File: config.mk
export PLATFORM = asap7
export DESIGN_NAME = poly_fit_sequencer
export DESIGN_NICKNAME = d
export VERILOG_FILES = /design/src/rtl/poly_fit_sequencer.sv
export SDC_FILE = /design/constraint.sdc
export NUM_CORES = 1
export LEC_CHECK = 0
export ABC_AREA = 1
export BUFFER_PORTS_ARGS = -buffer_cell BUFx2_ASAP7_75t_R
export CORE_MARGIN = 1.5
export CORE_UTILIZATION = 65
export CORNER = TC
export DETAILED_ROUTE_END_ITERATION = 12
export GPL_ROUTABILITY_DRIVEN = 0
export HOLD_SLACK_MARGIN = 8.0
export PLACE_DENSITY = 0.93
export SLEW_MARGIN = 30
export SYNTH_ARGS = -nofsm -noshare
export SYNTH_HDL_FRONTEND = slang
export SYNTH_SLANG_ARGS = --single-unit
File: constraint.sdc
# times in ps, capacitances in fF
create_clock -name clk -period 570 [get_ports clk]
set_input_delay 28.5 -clock clk [delete_from_list [all_inputs] [get_ports clk]]
set_output_delay 28.5 -clock clk [all_outputs]
set_load 5 [all_outputs]
File: src/rtl/poly_fit_sequencer.sv
// rtl/poly_fit_sequencer.sv - frame collector, fit-engine launcher and coefficient drainer
module poly_fit_sequencer #(
  parameter int N       = 10,
  parameter int DEGREE  = 5,
  parameter int W       = 32,
  parameter int TIMEOUT = 4096
) (
  input  logic                        clk,
  input  logic                        reset,
  input  logic                        s_valid,
  output logic                        s_ready,
  input  logic [W-1:0]                s_x,
  input  logic [W-1:0]                s_y,
  output logic                        fit_start,
  input  logic                        fit_done,
  input  logic [$clog2(N)-1:0]        buf_addr,
  output logic [W-1:0]                buf_x,
  output logic [W-1:0]                buf_y,
  output logic [$clog2(DEGREE+1)-1:0] fit_coef_idx,
  input  logic [W-1:0]                fit_coef,
  output logic                        m_valid,
  input  logic                        m_ready,
  output logic [W-1:0]                m_coef,
  output logic [$clog2(DEGREE+1)-1:0] m_idx,
  output logic                        m_last,
  output logic                        err_timeout,
  output logic [15:0]                 frame_count
);

  localparam int AW    = $clog2(N);
  localparam int IW    = $clog2(DEGREE + 1);
  localparam int CW    = $clog2(TIMEOUT) + 1;
  localparam int DEPTH = 1 << AW;

  typedef enum logic [2:0] {IDLE, FILL, START, WAIT, DRAIN} state_t;

  state_t        state_q, state_d;
  logic [AW-1:0] wr_ptr_q, wr_ptr_d;
  logic [CW-1:0] cnt_q, cnt_d;
  logic [IW-1:0] idx_q, idx_d;
  logic          err_q, err_d;
  logic [15:0]   frame_count_q, frame_count_d;

  logic [W-1:0]  buf_x_q [DEPTH];
  logic [W-1:0]  buf_y_q [DEPTH];
  logic          wr_en;
  logic [AW-1:0] wr_addr;

  // Control registers; reset discards any partial frame or drain in progress.
  always_ff @(posedge clk or posedge reset) begin
    if (reset) begin
      state_q       <= IDLE;
      wr_ptr_q      <= '0;
      cnt_q         <= '0;
      idx_q         <= '0;
      err_q         <= 1'b0;
      frame_count_q <= '0;
    end else begin
      state_q       <= state_d;
      wr_ptr_q      <= wr_ptr_d;
      cnt_q         <= cnt_d;
      idx_q         <= idx_d;
      err_q         <= err_d;
      frame_count_q <= frame_count_d;
    end
  end

  // Sample buffer; only written while collecting, so it is stable for the engine.
  always_ff @(posedge clk) begin
    if (wr_en) begin
      buf_x_q[wr_addr] <= s_x;
      buf_y_q[wr_addr] <= s_y;
    end
  end

  // Next-state and handshake logic for collect, launch, wait and drain phases.
  always_comb begin
    state_d       = state_q;
    wr_ptr_d      = wr_ptr_q;
    cnt_d         = cnt_q;
    idx_d         = idx_q;
    err_d         = err_q;
    frame_count_d = frame_count_q;
    s_ready       = 1'b0;
    fit_start     = 1'b0;
    m_valid       = 1'b0;
    m_last        = 1'b0;
    wr_en         = 1'b0;
    wr_addr       = wr_ptr_q;
    case (state_q)
      IDLE: begin
        s_ready = 1'b1;
        wr_addr = '0;
        if (s_valid) begin
          wr_en    = 1'b1;
          wr_ptr_d = AW'(1);
          err_d    = 1'b0;
          state_d  = FILL;
        end
      end
      FILL: begin
        s_ready = 1'b1;
        if (s_valid) begin
          wr_en    = 1'b1;
          wr_ptr_d = wr_ptr_q + AW'(1);
          if (wr_ptr_q == AW'(N - 1)) state_d = START;
        end
      end
      START: begin
        fit_start = 1'b1;
        cnt_d     = '0;
        state_d   = WAIT;
      end
      WAIT: begin
        cnt_d = cnt_q + CW'(1);
        // A done arriving on the expiry cycle still wins over the abort.
        if (fit_done) begin
          idx_d   = '0;
          state_d = DRAIN;
        end else if (cnt_q == CW'(TIMEOUT - 1)) begin
          err_d   = 1'b1;
          state_d = IDLE;
        end
      end
      DRAIN: begin
        m_valid = 1'b1;
        m_last  = (idx_q == IW'(DEGREE));
        if (m_ready) begin
          if (m_last) begin
            idx_d         = '0;
            frame_count_d = frame_count_q + 16'd1;
            state_d       = IDLE;
          end else begin
            idx_d = idx_q + IW'(1);
          end
        end
      end
      default: state_d = IDLE;
    endcase
  end

  assign buf_x        = buf_x_q[buf_addr];
  assign buf_y        = buf_y_q[buf_addr];
  assign fit_coef_idx = idx_q;
  assign m_idx        = idx_q;
  assign m_coef       = fit_coef;
  assign err_timeout  = err_q;
  assign frame_count  = frame_count_q;

endmodule

Word-level counts from Yosys, hierarchy flattened --
Memories as Yosys holds them, arrays and structs flattened. Index checks and enable logic that the tools add are counted. Widths: inputs -> output; s select.
Cells by class: mux-type cells 29, reductions and logical operators 11, $add $sub $neg 4, equal/unequal tests 16
Operators with widths (number):
- $mux 3 | 10
- $pmux 13 s2 | 1
- $add 16x1->16 const B | 1
- $ne 2x2->1 const B | 8
- $pmux 3 s5 | 1
- $add 13x1->13 const B | 1
- $eq 13x12->1 const B | 1
- $mux 4 | 3
- $mux 1 | 11
- $reduce_and 3->1 | 3
- $pmux 4 s2 | 1
- $reduce_bool 2->1 | 4
- $eq 3x2->1 const B | 2
- $eq 3x3->1 const B | 2
- $pmux 3 s2 | 1
- $reduce_and 6->1 | 1
- $add 4x1->4 const B | 1
- $eq 4x4->1 const B | 1
- $reduce_and 4->1 | 1
- $add 3x1->3 const B | 1
- $eq 3x1->1 const B | 1
- $logic_not 3->1 | 1
- $ne 3x3->1 const B | 1
- $pmux 1 s2 | 1
- $reduce_or 2->1 | 1
Word-level totals: logic and storage cells 68, output and inout bits 123, input bits 105, memories 2, register bits after elaboration 40, memory bits (writable) 1024
Memories:
- buf_x_q | depth 16, width 32, rd ports 1, clocked after memory_dff 0, wr ports 1, line 44 | logic [W-1:0] buf_x_q [DEPTH];
- buf_y_q | depth 16, width 32, rd ports 1, clocked after memory_dff 0, wr ports 1, line 45 | logic [W-1:0] buf_y_q [DEPTH];

Depth between registers and ports, before layout --
Gate-level depths: netlist (run 1).
depth in word-level cells 5, depth in mapped cells 11, mapped depth without buffers 9

Worst setup path before layout (run 1) --
No wires, ideal clock.
path type register -> register, start reg state_q[2], end reg frame_count_q[7] (netlist: frame_count[7]), setup time 28.2 ps, clock period less this slack 322.5 ps, stages on the path, launching flop included 9, arrival time 294.3 ps, buffers on the path 1, data required time 541.8 ps, slack 247.5 ps, cells stage by stage DFFASRHQNx1 > INVx1 > AND3x1 > BUFx3 > NAND2x1 > NOR2x1 > INVx1 > AO21x1 > OAI21x1
Between the ends: longest elaborated chain between the ends 2
RTL lines:
- start: declaration | line 37 | state_t state_q, state_d;
- start signal: assignment | line 59 | state_q <= state_d;
- $eq 3x3->1 | line 90 | case (state_q)
- $reduce_and 3->1 (no line)
- end signal: assignment | line 64 | frame_count_q <= frame_count_d;
- end: declaration | line 42 | logic [15:0] frame_count_q, frame_count_d;
No other way between the ends. A chain may end at the register's enable or synchronous reset.

Worst setup path in the final report (run 1) --
start in buf_addr[0], end out buf_x[20]
Between the ends: longest elaborated chain between the ends 1
RTL lines:
- start: declaration | line 16 | input logic [$clog2(N)-1:0] buf_addr,
- $mem_v2 16x32
- end: declaration | line 17 | output logic [W-1:0] buf_x,
No other way between the ends.

==> results by group, run 1 <==
STA
  • Final cycle utilization of the critical path: 91.9%
  • Tmin final: 524 ps
  • Final setup viols: 0
  • Max Clk Rate: 1910 MHz
  • RSZ-0062 raised after global routing: false
  • Max-Slew Margin vs Limit: -13.9%
  • Max Slew Vio Count: 52
  • Setup Skew: 11.8 ps
  • Worst setup margin: 46.0 ps
  • Least-Margin Pin Slew: 364 ps
  • Hold Vio Cnt, Final: 0
  • Setup TNS: 0 ps

Clock network
  • # clock sinks: 1064
  • Resize count post-CTS: 0
  • Skew-Pair Late Insertion Delay: 109 ps
  • Root cell of the clock tree: BUFx8
  • CTS max path bufs: 3
  • Htree depth: 2
  • # hold bufs at CTS: 275
  • TritonCTS clock tree: done
  • Clk slew on worst S/H paths: 18 ps
  • CTS Buf Count: 54
  • Number of setup buffers added after CTS: 0

Status
  • Status: finished, violations left
  • Failing checks: max-slew violations

Drt
  • Initial DRC Count: 1301
  • Via Count: 51075
  • M3 WL: 7980 µm
  • Post-DR wirelength/cell: 2.55 µm
  • M4 WL post-DR: 2160 µm
  • DR vias/cell: 8.41
  • Final wirelength: 15500 µm
  • First-pass DRT Iterations: 5
  • Post-DRT Antenna Nets: 0
  • M2 WL: 5030 µm
  • Post-route DRC: 0

Power
  • Pleak: 697 nW
  • Max VDD drop: 5330 µV
  • Power Dens Cells: 10500 mW/mm²

Synthesis
  • Compound-Gate Fraction of Synth Area: 32.8%
  • Ys async rst share: 3.76%
  • Synth Register Bits: 1064
  • Top cells by count, synth: 1234 x AO21x1, 1024 x DFFHQNx1, 1012 x NAND2x1
  • Warnings, synthesis: 1
  • Synth cell types: 34
  • Simple-gate share of the synthesized area: 17.2%
  • Most common cell in the synthesized netlist: AO21x1
  • Mapped Area: 738 µm²
  • Sequential fraction of the synthesis area: 42.5%
  • Synthesized instance count: 5624
  • Largest family of logic cells by synthesized area: compound AO/OA/AOI/OAI gates
  • Syn Area/Cell: 0.131 µm²
  • Yosys top cell area share: 40.5%
  • Xor/xnor cell area share of the yosys netlist: 0.239%
  • Ys flop type: DFFHQNx1
  • Ranking of synthesized cells by area: DFFHQNx1 40%, AO21x1 15%, NAND2x1 12%
  • Top cell type by total area after synthesis: DFFHQNx1
  • Adder-Cell Fraction of Synth Area: 0%

Global routing
  • Vias in the first global route: 47048
  • First-pass GRT wire length: 24200 µm
  • GRT Overall Usage: 13.5%
  • Pin count of the biggest net entering global routing: 143
  • Grt ovf: 0

Setup path
  • Critical path cell sequence: BUFx8 > INVx4 > BUFx10 > AO21x1 > AO21x1 > NAND2x1 > NOR2x1 > OAI22x1 > BUFx2
  • Crit start category: primary input
  • Critical path's most frequent cell: AO21x1
  • CP Class: in -> out
  • Worst-path maximum fanout: 142
  • Worst EP arrival: 495 ps
  • Crit. End Element: primary output
  • Data required, critical path: 542 ps
  • CP max-delay cell: AO21x1
  • Max incr delay on CP: 66 ps

Floorplan
  • Row count: 124
  • Die width: 36.7 µm
  • Initial Utilization: 65.5%
  • IO Pins: 228
  • Die area: 0.00135 mm²
  • CORE AREA: 0.00113 mm²
  • Die Ht: 36.7 µm

Cells and area
  • Layout overhead on the synthesized area: 4.92%
  • Layout net count: 5821
  • Layout cell share with drive strength beyond 1: 22.6%
  • Antenna diodes: 0

Placement
  • Post-DP HPWL: 9300 µm
  • DP Worst Slack: 140 ps
  • IO buf count: 163

Run
  • Max_cap viols: 0

Hold path
  • Min-Delay Path Class: in -> reg
flip-flops by register name, summed over array words and instances (netlist names):
register and flops:
buf_x_q 512, buf_y_q 512, frame_count 16, cnt_q 13
wr_ptr_q 4, fit_coef_idx 3, state_q 3, err_timeout 1
cell families after synthesis:
logic type,Yosys count
xor+xnor,11
flops,1064
other cells,1
buf+inv,695
compound gates,2420
simple gates,1433
placed cells by master (no fill, tap or decap), types with 5 or more instances in the layout:
| cell type | n |
|---|---|
| AND2x2 | 136 |
| AND3x1 | 53 |
| AO21x1 | 1234 |
| AOI21x1 | 10 |
| BUFx10 | 13 |
| BUFx16f | 56 |
| BUFx2 | 442 |
| BUFx24 | 7 |
| BUFx3 | 65 |
| BUFx4f | 10 |
| BUFx6f | 41 |
| BUFx8 | 6 |
| DFFASRHQNx1 | 40 |
| DFFHQNx1 | 1024 |
| INVx1 | 122 |
| INVx2 | 8 |
| INVx3 | 12 |
| NAND2x1 | 1012 |
| NAND2x2 | 13 |
| NAND3x1 | 5 |
| NOR2x1 | 128 |
| NOR2x2 | 6 |
| OA21x2 | 456 |
| OAI21x1 | 651 |
| OAI22x1 | 64 |
| OR3x1 | 69 |
| TIEHIx1 | 40 |
| XOR2x2 | 11 |
metrics by stage:
stage	instance area (µm²)	power [W]	cells	util [%]	hold slack, ps
after detailed placement	729	0.00655	5693	64.7	51.2
after global placement	727	0.00647	5686	64.5	50.5
after floorplan	739	0.00631	5663	-	35.6
final	774	0.00815	6073	68.7	17.8
after global routing	774	0.00835	6073	68.7	8.12
after CTS	773	0.00813	6070	68.6	9.53
layer usage:
metal | track usage (%) | part of all wire [%] | up-vias
M6 | 0.0320 | 0.052 | 0
M5 | 1.78 | 2.0 | 18
M4 | 2.64 | 14 | 323
M7 | 0 | 0 | -
M1 | - | - | 18995
M2 | 31.4 | 32 | 27891
M3 | 29.2 | 52 | 3848
critical path: cells and delay by family:
| kind | cells | cell delay, ps |
|---|---|---|
| AOI/OAI and AO/OA | 3 | 118 |
| and+or+nand+nor | 2 | 30 |
| buffers and inverters | 4 | 143 |
report_power, final:
| part | leakage [nW] | switching [W] | internal (W) |
|---|---|---|---|
| Sequential | 233 | 0.000552 | 0.00366 |
| Combinational | 429 | 0.00118 | 0.00116 |
| Clock | 35.9 | 0.000777 | 0.000825 |
final cells by class:
type                            count  area (µm²)
Inverter                          133        6.07
Multi-Input combinational cell   3864         371
Clock buffer                       85        22.2
Tap cell                          311        9.07
Fill cell                        5095         353
Sequential cell                  1064         314
Tie cell                           40        1.75
Clock inverter                     17        1.85
Timing Repair Buffer              559        48.5
final timing paths:
path	start	slack, ps	cells past startpoint	to
max	buf_addr[0]	46	9	buf_x[20]
min	s_y[8]	18	5	buf_y_q[13][8]
max reg2reg	state_q[1]	111	7	buf_x_q[5][2]
min reg2reg	buf_y_q[0][10]	51	1	buf_y_q[0][10]
max in group asynchronous	reset	447	9	cnt_q[5]
min in group asynchronous	reset	29	8	err_timeout
Note: power is estimated with default switching activity, not from simulation.
==> run 2: changes to the inputs <==
CTS_BUF_LIST = BUFx4_ASAP7_75t_R   (was not set)
==> run 2 against run 1 <==
Net effect: the run now ends clean; critical endpoint unchanged; final cell count is 4.8% higher; non-clock buffer count grew 104; highest routed layer unchanged; first-iteration DRC count is 8.0% lower; total power up 0.47%; clock skew decreased by 1.9 ps.
==> results by group, run 2 (synthesis results as in run 1) <==
Drt
  • First-pass DRT Iterations: 4 (was 5)
  • Via Count: 52315 (was 51075)
  • DR vias/cell: 8.22 (was 8.41)
  • Final wirelength: 15800 µm (was 15500 µm)
  • Post-DR wirelength/cell: 2.48 µm (was 2.55 µm)
  • Post-DRT Antenna Nets: 0 (unchanged)
  • Post-route DRC: 0 (unchanged)
  • Initial DRC Count: 1197 (was 1301)

Cells and area
  • Design area: 786 µm² (was 774 µm²)
  • Antenna diodes: 0 (unchanged)
  • Fill count: 5035 (was 5095)
  • Layout overhead on the synthesized area: 6.58% (was 4.92%)
  • Commonest cells after routing, fill and taps aside: 1234 x AO21x1, 1024 x DFFHQNx1, 1012 x NAND2x1 (unchanged)
  • Fin util: 69.8% (was 68.7%)
  • Most common cell after layout, fill and taps aside: AO21x1 (unchanged)
  • Layout cell share with drive strength beyond 1: 26.3% (was 22.6%)
  • Storage cell area: 314 µm² (unchanged)
  • Area of the multi-input gates: 371 µm² (unchanged)
  • Layout net count: 6049 (was 5821)

Clock network
  • Htree depth: 4 (was 2)
  • CTS Buf Count: 178 (was 54)
  • # hold bufs at CTS: 369 (was 275)
  • Clk slew on worst S/H paths: 18 ps (about the same)
  • CTS max path bufs: 3 (unchanged)
  • # clock sinks: 1064 (unchanged)
  • Resize count post-CTS: 0 (unchanged)
  • Skew-Pair Late Insertion Delay: 128 ps (was 109 ps)
  • Number of setup buffers added after CTS: 0 (unchanged)
  • Root cell of the clock tree: BUFx4 (was BUFx8)
  • TritonCTS clock tree: done (unchanged)

STA
  • Max-Slew Margin vs Limit: 0.732% (was -13.9%)
  • Setup Skew: 9.97 ps (was 11.8 ps)
  • Final setup viols: 0 (unchanged)
  • Worst setup margin: 75.7 ps (was 46.0 ps)
  • Least-Margin Pin Slew: 318 ps (was 364 ps)
  • Hold Vio Cnt, Final: 0 (unchanged)
  • RSZ-0062 raised after global routing: false (unchanged)
  • Max Slew Vio Count: 0 (was 52)
  • Max Clk Rate: 2020 MHz (was 1910 MHz)
  • Final cycle utilization of the critical path: 86.7% (was 91.9%)
  • Setup TNS: 0 ps (unchanged)
  • Tmin final: 494 ps (was 524 ps)

Setup path
  • Worst R2R Path Depth: 7 (unchanged)
  • Crit start category: primary input (unchanged)
  • Reg-to-Reg End: buf_y_q[15][26] (was buf_x_q[5][2])
  • Crit. End Element: primary output (unchanged)
  • Reg-to-reg startpoint: state_q[1] (unchanged)
  • Worst EP arrival: 466 ps (was 495 ps)
  • Data required, critical path: 542 ps (about the same)
  • Worst-path maximum fanout: 142 (unchanged)
  • Worst R2R Setup Slack: 116 ps (was 111 ps)
  • CP Class: in -> out (unchanged)

Placement
  • Post-DP Area: 729 µm² (unchanged)
  • Post-DP HPWL: 9300 µm (unchanged)
  • IO buf count: 163 (unchanged)
  • DP Worst Slack: 140 ps (unchanged)

Floorplan
  • Row count: 124 (unchanged)
  • Die area: 0.00135 mm² (unchanged)
  • IO Pins: 228 (unchanged)
  • Die Ht: 36.7 µm (unchanged)
  • Initial Utilization: 65.5% (unchanged)
  • CORE AREA: 0.00113 mm² (unchanged)
  • Die width: 36.7 µm (unchanged)

Hold path
  • WHS Endpoint: buf_y_q[13][4] (was buf_y_q[13][8])
  • Min-Delay Path Class: in -> reg (unchanged)
  • Hold Path Origin: s_y[4] (was s_y[8])
  • Hold Path Stages: 6 (was 5)

Status
  • Status: finished clean (was finished, violations left)

Global routing
  • First-pass GRT wire length: 24700 µm (was 24200 µm)
  • Pin count of the biggest net entering global routing: 143 (unchanged)
  • GRT Overall Usage: 13.8% (was 13.5%)
  • Grt ovf: 0 (unchanged)
  • Vias in the first global route: 48777 (was 47048)

Power
  • Pleak: 702 nW (was 697 nW)
  • Power Dens Cells: 10400 mW/mm² (was 10500 mW/mm²)
  • Max VDD drop: 5610 µV (was 5330 µV)
  • Overall Power: 0.00819 W (was 0.00815 W)

Run
  • Max_cap viols: 0 (unchanged)
-- run 2: cell count changes in the layout (fill, tap and decap cells not counted) --
cell / previous run / this run
INVx5: 3 / 2
INVx3: 12 / 3
INVx2: 8 / 34
BUFx4f: 10 / 0
BUFx8: 6 / 1
CKINVDCx6p67: 1 / 0
BUFx24: 7 / 3
CKINVDCx5p33: 1 / 0
INVx6: 0 / 1
INVx4: 3 / 7
BUFx2: 442 / 538
BUFx4: 0 / 256
BUFx10: 13 / 5
BUFx16f: 56 / 6
-- run 2: how the worst max path moves through the flow --
stage	start	to	slack, ps	depth (start not counted)
3_5_place_dp	buf_addr[1]	buf_y[28]	140	9
6_report	buf_addr[0]	buf_x[20]	76	9
3_3_place_gp	state_q[1]	buf_y_q[13][5]	126	6
2_1_floorplan	state_q[2]	frame_count[7]	247	8
4_1_cts	state_q[1]	buf_y_q[15][6]	123	7
5_1_grt	buf_addr[1]	buf_x[16]	97	9
-- run 2: layer usage --
layer	up-vias	global-route usage, %	wire (µm)
M1	19517	-	-
M2	28208	31.5	5070
M3	4104	29.6	8040
M4	472	3.03	2270
M5	14	2.69	390
M6	0	0.0320	2
M7	-	0	0
-- run 2: layout make-up --
type	count	area share, %
Inverter	133	0.772
Multi-Input combinational cell	3864	47.2
Tap cell	311	1.15
Sequential cell	1064	39.9
Clock inverter	36	0.306
Clock buffer	256	3.32
Timing Repair Buffer	663	7.15
Tie cell	40	0.223
-- run 2: report_power, final --
part           total (W)  internal, W  switching, W
clock network    0.00162     0.000811      0.000804
registers        0.00421      0.00366      0.000554
logic            0.00237      0.00118       0.00119
total            0.00819      0.00565       0.00254
-- run 2: stage by stage --
step	instances	hold WS, ps
global route	6367	8.02
CTS	6354	8.07
floorplan	5663	35.6
detailed placement	5693	51.2
finish	6367	19.2
global placement	5686	50.5
-- run 2: critical path, stage by stage --
cell and delay [ps]:
BUFx8 35, INVx4 32, BUFx10 41, AO21x1 62
AO21x1 25, NAND2x1 14, NOR2x1 16, OAI22x1 26
BUFx2 34
